==> src/rtl/move_key_ctrl.sv <==
// Push-button conditioner: sync, debounce, then one-shot plus auto-repeat
// left/right step strobes for the ball x-position updater.
module move_key_ctrl #(
    parameter int unsigned DEBOUNCE_CYCLES = 500000,
    parameter int unsigned REPEAT_DELAY    = 25000000,
    parameter int unsigned REPEAT_PERIOD   = 2000000
) (
    input  logic clk,
    input  logic reset,
    input  logic key_left_raw,
    input  logic key_right_raw,
    output logic left,
    output logic right,
    output logic left_level,
    output logic right_level
);

    localparam logic [23:0] DB_LAST = 24'(DEBOUNCE_CYCLES - 1);
    localparam logic [25:0] RD_LOAD = 26'(REPEAT_DELAY - 1);
    localparam logic [25:0] RP_LOAD = 26'(REPEAT_PERIOD - 1);

    typedef enum logic [1:0] {
        IDLE   = 2'd0,
        DELAY  = 2'd1,
        REPEAT = 2'd2
    } state_t;

    // bit 0 = left key, bit 1 = right key
    logic [1:0]        raw;
    logic [1:0]        sync1_q;
    logic [1:0]        sync2_q;
    logic [1:0]        lvl_q;
    logic [1:0]        lvl_d;
    logic [1:0][23:0]  cnt_q;
    logic [1:0][23:0]  cnt_d;

    state_t            state_q;
    logic [25:0]       tmr_q;
    logic              dir_q;
    logic              left_q;
    logic              right_q;
    logic              only_dir;

    assign raw = {key_right_raw, key_left_raw};

    always_comb begin
        lvl_d = lvl_q;
        cnt_d = '0;
        for (int k = 0; k < 2; k++) begin
            if (sync2_q[k] != lvl_q[k]) begin
                if (cnt_q[k] == DB_LAST) begin
                    lvl_d[k] = ~lvl_q[k];
                end else begin
                    cnt_d[k] = cnt_q[k] + 24'd1;
                end
            end
        end
    end

    always_ff @(posedge clk or negedge reset) begin
        if (!reset) begin
            sync1_q <= '0;
            sync2_q <= '0;
            lvl_q   <= '0;
            cnt_q   <= '0;
        end else begin
            sync1_q <= raw;
            sync2_q <= sync1_q;
            lvl_q   <= lvl_d;
            cnt_q   <= cnt_d;
        end
    end

    // dir_q = 0 serves left, 1 serves right
    assign only_dir = dir_q ? (lvl_q[1] & ~lvl_q[0])
                            : (lvl_q[0] & ~lvl_q[1]);

    always_ff @(posedge clk or negedge reset) begin
        if (!reset) begin
            state_q <= IDLE;
            tmr_q   <= '0;
            dir_q   <= 1'b0;
            left_q  <= 1'b0;
            right_q <= 1'b0;
        end else begin
            left_q  <= 1'b0;
            right_q <= 1'b0;
            unique case (state_q)
                IDLE: begin
                    if (lvl_q[0] ^ lvl_q[1]) begin
                        left_q  <= lvl_q[0];
                        right_q <= lvl_q[1];
                        dir_q   <= lvl_q[1];
                        tmr_q   <= RD_LOAD;
                        state_q <= DELAY;
                    end
                end
                DELAY, REPEAT: begin
                    if (!only_dir) begin
                        tmr_q   <= '0;
                        state_q <= IDLE;
                    end else if (tmr_q == 26'd0) begin
                        left_q  <= ~dir_q;
                        right_q <= dir_q;
                        tmr_q   <= RP_LOAD;
                        state_q <= REPEAT;
                    end else begin
                        tmr_q   <= tmr_q - 26'd1;
                    end
                end
                default: begin
                    tmr_q   <= '0;
                    state_q <= IDLE;
                end
            endcase
        end
    end

    assign left        = left_q;
    assign right       = right_q;
    assign left_level  = lvl_q[0];
    assign right_level = lvl_q[1];

endmodule

==> config.mk <==
export PLATFORM = ihp-sg13g2
export DESIGN_NAME = move_key_ctrl
export DESIGN_NICKNAME = d
export VERILOG_FILES = /design/src/rtl/move_key_ctrl.sv
export SDC_FILE = /design/constraint.sdc
export NUM_CORES = 1
export LEC_CHECK = 0
export BUFFER_PORTS_ARGS = -buffer_cell sg13g2_buf_4
export CORE_UTILIZATION = 57
export CTS_BUF_LIST = sg13g2_buf_4
export DETAILED_ROUTE_END_ITERATION = 12
export GPL_TIMING_DRIVEN = 0
export PLACE_DENSITY = 0.81
export RECOVER_POWER = 25
export SYNTH_ARGS = -nofsm -noshare
export SYNTH_HDL_FRONTEND = slang
export SYNTH_SLANG_ARGS = --single-unit
==> constraint.sdc <==
create_clock -name clk -period 1.3 [get_ports clk]
set_clock_uncertainty 0.05 [all_clocks]
set_input_delay 0.26 -clock clk [delete_from_list [all_inputs] [get_ports clk]]
set_output_delay 0.26 -clock clk [all_outputs]
set_load 0.01 [all_outputs]
# ---- Word-level counts from Yosys, hierarchy flattened
# Cells that the tools add are included.
dict set report word_totals {
  reg_bits 85
  word_cells 56
  input_bits 4
  out_inout_bits 4
}
dict set report op_classes {
  reduce_logical 7
  muxes 21
  n_eq_ne 8
  n_addsub 3
  bitwise 6
}
# operator n
set ops {}
lappend ops {{$mux 24} 4}
lappend ops {{$mux 26} 3}
lappend ops {{$pmux 26 s2} 1}
lappend ops {{$add 24x1->24 const B} 2}
lappend ops {{$eq 24x19->1 const B} 2}
lappend ops {{$logic_not 26->1} 1}
lappend ops {{$sub 26x1->26 const B} 1}
lappend ops {{$reduce_and 2->1} 4}
lappend ops {{$mux 1} 7}
lappend ops {{$mux 2} 3}
lappend ops {{$pmux 1 s2} 2}
lappend ops {{$pmux 2 s2} 1}
lappend ops {{$ne 3x3->1 const B} 1}
lappend ops {{$not 1->1} 3}
lappend ops {{$and 1x1->1} 2}
lappend ops {{$eq 2x1->1 const B} 1}
lappend ops {{$eq 2x2->1 const B} 1}
lappend ops {{$logic_not 2->1} 1}
lappend ops {{$ne 1x1->1} 2}
lappend ops {{$ne 2x2->1 const B} 1}
lappend ops {{$reduce_or 2->1} 1}
lappend ops {{$xor 1x1->1} 1}

# ---- Logic depth before layout (Yosys ltp)
# Gate-level depths: netlist (run 1).
dict set report depth {
  ltp_word 5
  depth_mapped 8
  mapped_depth_nobuf 5
}

# ---- Least setup slack after synthesis (run 1)
# OpenSTA, ideal clock, no wires.
dict set report synth_path {
  kind {reg-to-reg}
  startpoint {register tmr_q[10]}
  endpoint {register left_q, in the netlist left}
  setup_ns 0.122
  t_arrival_ns 1.062
  stages_incl_launch_ff 8
  path_buffers 2
  t_required_ns 1.128
  period_less_slack_ns 1.235
  setup_slack_ns 0.065
  path_cell_list {dfrbpq_1 -> buf_8 -> or4_1 -> nor3_2 -> nand4_1 -> buf_4 -> or3_1 -> a21oi_2}
}
dict set report synth_via {
  elab_chain_len 4
}
# element line
set synth_lines {}
lappend synth_lines {{start, declared} 38} ;# logic [25:0] tmr_q;
lappend synth_lines {{start signal, assigned} 108} ;# tmr_q <= tmr_q - 26'd1;
lappend synth_lines {{$logic_not 26->1} 102} ;# end else if (tmr_q == 26'd0) begin
lappend synth_lines {{$mux 1} 102}
lappend synth_lines {{$mux 1} 99} ;# if (!only_dir) begin
lappend synth_lines {{$pmux 1 s2} 88} ;# unique case (state_q)
lappend synth_lines {{end signal, assigned} 91} ;# left_q <= lvl_q[0];
lappend synth_lines {{end signal, assigned} 103} ;# left_q <= ~dir_q;
lappend synth_lines {{end, declared} 40} ;# logic left_q;
# No other way between the ends.
# A chain may end at the register's enable or synchronous reset.

# ---- Worst setup path after layout (run 1)
dict set report layout_path {
  startpoint {register tmr_q[6]}
  endpoint {register tmr_q[18]}
}
dict set report layout_via {
  elab_chain_len 4
  word_cells_on_any_way 5
  classes_between {add/sub: 1; mux: 3; reduce/logical: 1}
}
# element line
set layout_lines {}
lappend layout_lines {{$sub 26x1->26 / $logic_not 26->1 (equally long branches)} {108, 102}}
lappend layout_lines {{$mux 26 *} 102}
lappend layout_lines {{$mux 26 *} 99}
lappend layout_lines {{$pmux 26 s2 *} 88}
# Mark *: on every way between the ends. The rest lies on a longest branch, timed or not.

==> impl_metrics.py, run 1 <==
metrics = {
    "timing": {
        "hold_viol": 0,
        "slew_headroom": 0.897,
        "setup_ws_ns": -0.0251,
        "finalCritPeriodShare": 1.02,
        "drv_fanout": 1,
        "rsz0062_at_grt": "true",
        "fmax_mhz": 755,
        "drv_slew": 0,
        "worst_pin_slew_ns": 0.257,
        "setup_viol": 5,
        "period_needed_ns": 1.33,
    },
    "global_route": {
        "antenna_found_initial": 0,
        "grt.overflow.total": 0,
        "grt_pass1_vias": 3793,
        "grtUsageTotal": 0.0845,
        "grt_max_degree": 17,
        "grt_pass1_wl_um": 23500,
    },
    "synthesis": {
        "yosysSeqAreaShare": 0.517,
        "synth_warnings": 1,
        "synth_area_per_cell_um2": 16.9,
        "synth_nets": 480,
        "netlist_area_um2": 8060,
        "ys_seq_elements": 85,
        "synth_cells": 476,
        "ys_types": 32,
    },
    "cts": {
        "clk_pin_slew_ns": 0.05,
        "cts_tree": "built",
        "htreeDepth": 4,
        "cts_max_path_buffers": 2,
        "numCtsBuffers": 17,
        "cts.root.buffer_cell": "buf_4",
        "insertion_delay_ns": 0.29,
        "cts_sinks": 85,
    },
    "place": {
        "dpl_cell_area_um2": 8390,
        "place.detailed.hpwl_um": 9800,
        "gp_congestion": 0.459,
        "port-buffer-count": 7,
    },
    "routing": {
        "via_count": 3947,
        "drtIter0Drc": 330,
        "via_per_inst": 6.74,
        "wl_um": 14800,
        "ant_nets": 0,
        "drc_errors": 0,
        "routedWlPerCell_um": 25.3,
        "firstDrtPassIters": 5,
    },
    "pwr": {
        "comb_power_share": 0.020,
        "switching_share": 0.141,
        "powerDensity_nw_per_um2": 505,
        "p_seq_frac": 0.749,
        "ir_worst_vdd_mv": 6.44,
        "internal-power_mw": 4.08,
        "power_switching_mw": 0.670,
        "p_leak_nw": 345,
        "clkPwrFrac": 0.231,
    },
    "floorplan": {
        "die_w_um": 154,
        "io_pins": 8,
        "die-area_um2": 23700,
        "core_area_um2": 13900,
        "start_util": 0.580,
        "n_tap_cell": 0,
        "die_h_um": 154,
        "rows": 31,
    },
    "cells_and_area": {
        "diodes": 0,
        "syn_to_final_growth_pct": 16.7,
        "layout-drive-gt1-share": 0.174,
        "finalNetCount": 581,
        "utilization": 0.677,
        "final_cell_area_um2": 9410,
    },
    "worst_setup_path": {
        "arrival_ns": 1.45,
        "required_ns": 1.42,
        "cp-end-kind": "register",
        "cp_max_fo": 5,
        "worstSetupPathType": "reg -> reg",
        "cp-start-kind": "register",
    },
    "hold_path": {
        "hp-class": "reg -> reg",
    },
    "run_status": {
        "status": "complete, but fails checks",
        "violations": "max-fanout violations, negative setup slack",
    },
    "job": {
        "drv_cap": 0,
    },
}
==> worst max-delay path, stage by stage, from the launching register on <==
cell      delay [ns]
dfrbpq_2        0.21
or4_1           0.28
nor2_2          0.11
buf_1           0.10
buf_1           0.08
nand3_1         0.12
o21ai_1         0.15
a21o_1          0.10
==> state kept, by name, indices dropped and copies added, names as in the netlist <==
register and count:
right 1, state_q 2, dir_q 1, sync2_q 2, left 1, tmr_q 26
sync1_q 2, cnt_q 48, lvl_q 2
==> routing by layer <==
metal	track usage	wire, µm	vias up
Metal1	-	-	1934
Metal5	0	16	-
Metal4	0.00174	1040	2
Metal2	0.228	7710	1822
Metal3	0.122	6070	189
==> power by group through the flow <==
| stage | clock network, mW | logic (mW) | registers [mW] |
|---|---|---|---|
| detailed placement | 0 | 0.0898 | 3.60 |
| floorplan | 0 | 0.0291 | 3.60 |
| CTS | 1.12 | 0.0947 | 3.55 |
| global placement | 0 | 0.0727 | 3.60 |
| finish | 1.10 | 0.0959 | 3.56 |
| global route | 1.23 | 0.107 | 3.55 |
==> path summary, 6_finish.rpt <==
check                                              to                  from  depth (start not counted)  slack, ns
worst max-delay path            tmr_q[18]$_DFFE_PN0P_  tmr_q[6]$_DFFE_PN0P_                          7      -0.03
worst min-delay path             sync2_q[1]$_DFF_PN0_  sync1_q[1]$_DFF_PN0_                          0       0.15
worst max register to register  tmr_q[18]$_DFFE_PN0P_  tmr_q[6]$_DFFE_PN0P_                          7      -0.03
worst min register to register   sync2_q[1]$_DFF_PN0_  sync1_q[1]$_DFF_PN0_                          0       0.15
max in group asynchronous         cnt_q[29]$_DFF_PN0_                 reset                          4       0.33
min in group asynchronous        sync2_q[0]$_DFF_PN0_                 reset                          2       0.32
==> cells in the mapped netlist, drive strengths merged <==
master  count  share of area
a21o        5         0.0079
a21oi      21          0.025
a22oi       8          0.011
and2        9          0.010
and3        2         0.0032
and4        9          0.016
buf        31          0.036
dfrbpq     85           0.52
inv        21          0.014
mux2        3         0.0068
nand2      18          0.016
nand2b      6         0.0068
nand3      41          0.046
nand3b      1         0.0016
nand4      21          0.028
nor2       63          0.058
nor2b       3         0.0034
nor3       15          0.019
nor4       16          0.024
o21ai      32          0.036
or2         7         0.0079
or3         5         0.0079
or4         4         0.0072
xnor2      20          0.036
xor2       30          0.054
==> stage by stage <==
stage          std cells  TNS (ns)  hold slack, ns  power (mW)  worst slack, ns
6_report             586   -0.0633           0.148        4.75          -0.0251
5_1_grt              586     -1.43           0.151        4.89          -0.0925
4_1_cts              564         0           0.147        4.77        0.0000679
3_5_place_dp         515     -7.40           0.134        3.69           -0.339
3_3_place_gp         483    -0.727           0.135        3.67          -0.0683
2_1_floorplan        476         0           0.134        3.63           0.0653
==> cells by family (layout without fill, tap and decap cells) <==
| kind of cell | Yosys count | in the layout | share of synthesized area |
|---|---|---|---|
| buffers and inverters | 52 | 162 | 0.0507 |
| DFF | 85 | 85 | 0.517 |
| muxes | 3 | 3 | 0.00676 |
| and+or+nand+nor | 220 | 220 | 0.256 |
| xor gates and xnor gates | 50 | 50 | 0.0901 |
| AOI/OAI and AO/OA | 66 | 66 | 0.0797 |
==> area by class of cell <==
type / instances / area, µm²
plain buffers: 23 / 256
clock buffers: 17 / 247
clock inverters: 11 / 59.9
fillers: 621 / 4490
inverters: 21 / 114
multi-input cells: 339 / 3620
flip-flops and latches: 85 / 4190
repair buffers: 90 / 918
==> layout by cell type, fill, tap and decap left out, types with 4 or more instances in the layout <==
cell type  instances
xnor2_1           20
or3_1              5
a21oi_2            5
dfrbpq_1          68
nand4_1           21
a21oi_1           16
nand3_1           41
a21o_1             5
inv_1             32
and4_1             8
nor4_1             5
nor2_2             4
buf_4             24
buf_8             12
buf_1             69
buf_2             20
xor2_1            30
or4_1              4
nand2_1           17
o21ai_1           32
nand2b_1           6
nor4_2            11
nor3_1            13
a22oi_1            8
dfrbpq_2          17
and2_1             9
or2_1              6
nor2_1            59
==> what timing repair did <==
item,in CTS,in global routing
gates resized for setup,44,36
hold buffers,2,0
hold endpoints to repair,2,0
cloned,0,0
pin swaps,14,45
endpoints found under the setup margin,52,60
setup buffers,24,25
(Power assumes the default switching activity.)
==> run 2: changes to the inputs <==
- CORE_UTILIZATION: 57 -> 63
- PLACE_DENSITY: 0.81 -> 0.85
- clock period: 1.3 -> 1.25 ns (I/O delays scaled with it)
==> impl_metrics.py, run 2 (synthesized netlist as in run 1, its figures left out) <==
metrics = {
    "run_status": {
        "status": "complete, but fails checks",
        "violations": "max-fanout violations, negative setup slack",
    },
    "pwr": {
        "powerDensity_nw_per_um2": 516,
        "ir_worst_vdd_mv": 4.50,
        "p_leak_nw": 246,
    },
    "timing": {
        "worst_pin_slew_ns": 0.242,
        "hold_viol": 0,
        "rsz0062_at_grt": "true",
        "whs_ns": 0.148,
        "setup_viol": 19,
        "drv_slew": 0,
        "slew_headroom": 0.903,
        "fmax_mhz": 741,
        "drv_fanout": 1,
        "finalCritPeriodShare": 1.08,
        "setup_ws_ns": -0.0998,
        "period_needed_ns": 1.35,
    },
    "worst_setup_path": {
        "cp.buffers_inverters": 2,
        "cp_slowest_stage_delay_ns": 0.28,
        "arrival_ns": 1.46,
        "critPathSlowestCell": "or4_1",
        "cp-end-kind": "register",
        "worstSetupPathType": "reg -> reg",
        "required_ns": 1.36,
        "crit_family": "simple AND/OR/NAND/NOR gates",
        "crit_top_cell": "a21oi_1",
        "cp_max_fo": 6,
        "cp-start-kind": "register",
        "worstPathCellList": "or4_1 > buf_1 > buf_4 > nand3b_1 > o21ai_1 > a21oi_1 > a21oi_1",
        "reg2reg_setup_slack_ns": -0.1,
    },
    "routing": {
        "via_per_inst": 6.94,
        "ant_nets": 0,
        "wl_um": 16200,
        "drtIter0Drc": 407,
        "routedWlPerCell_um": 26.6,
        "drc_errors": 0,
        "via_count": 4225,
        "firstDrtPassIters": 7,
    },
    "cts": {
        "cts_max_path_buffers": 2,
        "insertion_delay_ns": 0.29,
        "clk_pin_slew_ns": 0.05,
        "cts.root.buffer_cell": "buf_4",
        "cts_tree": "built",
        "cts_sinks": 85,
        "numCtsBuffers": 17,
        "htreeDepth": 4,
    },
    "place": {
        "port-buffer-count": 7,
        "gp_congestion": 0.465,
        "dp.cells": 515,
        "place.detailed.hpwl_um": 9620,
    },
    "cells_and_area": {
        "utilization": 0.778,
        "n_fill_cell": 444,
        "instances_no_fill": 609,
        "layout-drive-gt1-share": 0.197,
        "largest_register_ffs": 48,
        "mostFrequentLayoutCell": "buf_1",
        "largest-register": "cnt_q",
        "diodes": 0,
        "reg_top3": "cnt_q (48), tmr_q (26)",
        "layout_common_cells": "89 x buf_1, 58 x nor2_1, 58 x dfrbpq_1",
        "syn_to_final_growth_pct": 19.3,
        "finalNetCount": 604,
    },
    "floorplan": {
        "rows": 29,
        "n_tap_cell": 0,
        "die-area_um2": 21900,
        "die_h_um": 148,
        "die_w_um": 148,
        "start_util": 0.652,
        "io_pins": 8,
        "core_area_um2": 12400,
    },
    "job": {
        "drv_cap": 0,
    },
    "global_route": {
        "grtUsageTotal": 0.0954,
        "use_metal2": 0.266,
        "top_usage_layer": "Metal2",
        "grt_max_degree": 17,
        "metal4_usage": 0.00777,
        "antenna_found_initial": 0,
        "grt_pass1_vias": 3810,
        "grt.overflow.total": 0,
        "use_metal3": 0.126,
        "grt_pass1_wl_um": 24100,
    },
    "hold_path": {
        "hp-class": "reg -> reg",
    },
}
==> run 2: cell count changes in the layout (fill, tap and decap cells not counted), moves of 2 or more <==
cell,change
buf_2,+2
buf_8,-3
nor4_1,-2
buf_4,+4
nor3_2,+3
dfrbpq_2,+10
nor3_1,-3
dfrbpq_1,-10
nor4_2,+2
buf_1,+20
==> run 2: per-layer routing <==
metal / wire [µm] / up-vias
Metal4: 1690 / 12
Metal1: - / 1972
Metal5: 53 / -
Metal2: 8380 / 1962
Metal3: 6070 / 279
==> run 2: cell type report <==
cell class	instances	area (µm²)	area share
clock buffer	17	247	0.0257
timing repair buffer	116	1140	0.118
buffer	20	185	0.0192
inverter	21	114	0.0119
clock inverter	11	59.9	0.00623
sequential	85	4210	0.438
multi-input combinational	339	3660	0.380
==> run 2: per-stage QoR <==
stage                     total power [mW]  worst slack [ns]  setup TNS [ns]  area, µm²
after floorplan                       3.77            0.0153               0       8060
final                                 4.96           -0.0998          -0.579       9620
after global placement                3.82           -0.0895           -1.60       8160
after detailed placement              3.83            -0.383          -10.32       8390
after global routing                  5.08            -0.199           -2.83       9620
after CTS                             4.95           -0.0528          -0.285       9230
==> run 2: timing repair <==
item                                    CTS  global route
pin swaps                                24            47
endpoints found under the hold margin     2             0
hold buffers                              2             0
setup buffers                            41            42
endpoints found under the setup margin   63            61
resized for setup                        57            44
==> run 2: worst paths after layout <==
check                           cells past startpoint               endpoint                 start
worst max-delay path                                7  tmr_q[11]$_DFFE_PN0P_  tmr_q[1]$_DFFE_PN0P_
worst max register to register                      7  tmr_q[11]$_DFFE_PN0P_  tmr_q[1]$_DFFE_PN0P_
min in group asynchronous                           2   tmr_q[3]$_DFFE_PN0P_                 reset
worst min-delay path                                0   sync2_q[1]$_DFF_PN0_  sync1_q[1]$_DFF_PN0_
worst min register to register                      0   sync2_q[1]$_DFF_PN0_  sync1_q[1]$_DFF_PN0_
max in group asynchronous                           4  tmr_q[23]$_DFFE_PN0P_                 reset
==> run 2: worst register-to-register path, delay by kind of cell, from the launching register on <==
| family | cells | stage delay, ns |
|---|---|---|
| and+or+nand+nor | 2 | 0.45 |
| AOI/OAI and AO/OA | 3 | 0.33 |
| DFF | 1 | 0.19 |
| buffers and inverters | 2 | 0.21 |
==> run 2: power by group <==
group	internal, mW	total (mW)	switching (mW)
clock	0.523	1.16	0.637
combinational	0.0318	0.0983	0.0664
sequential	3.69	3.70	0.0105
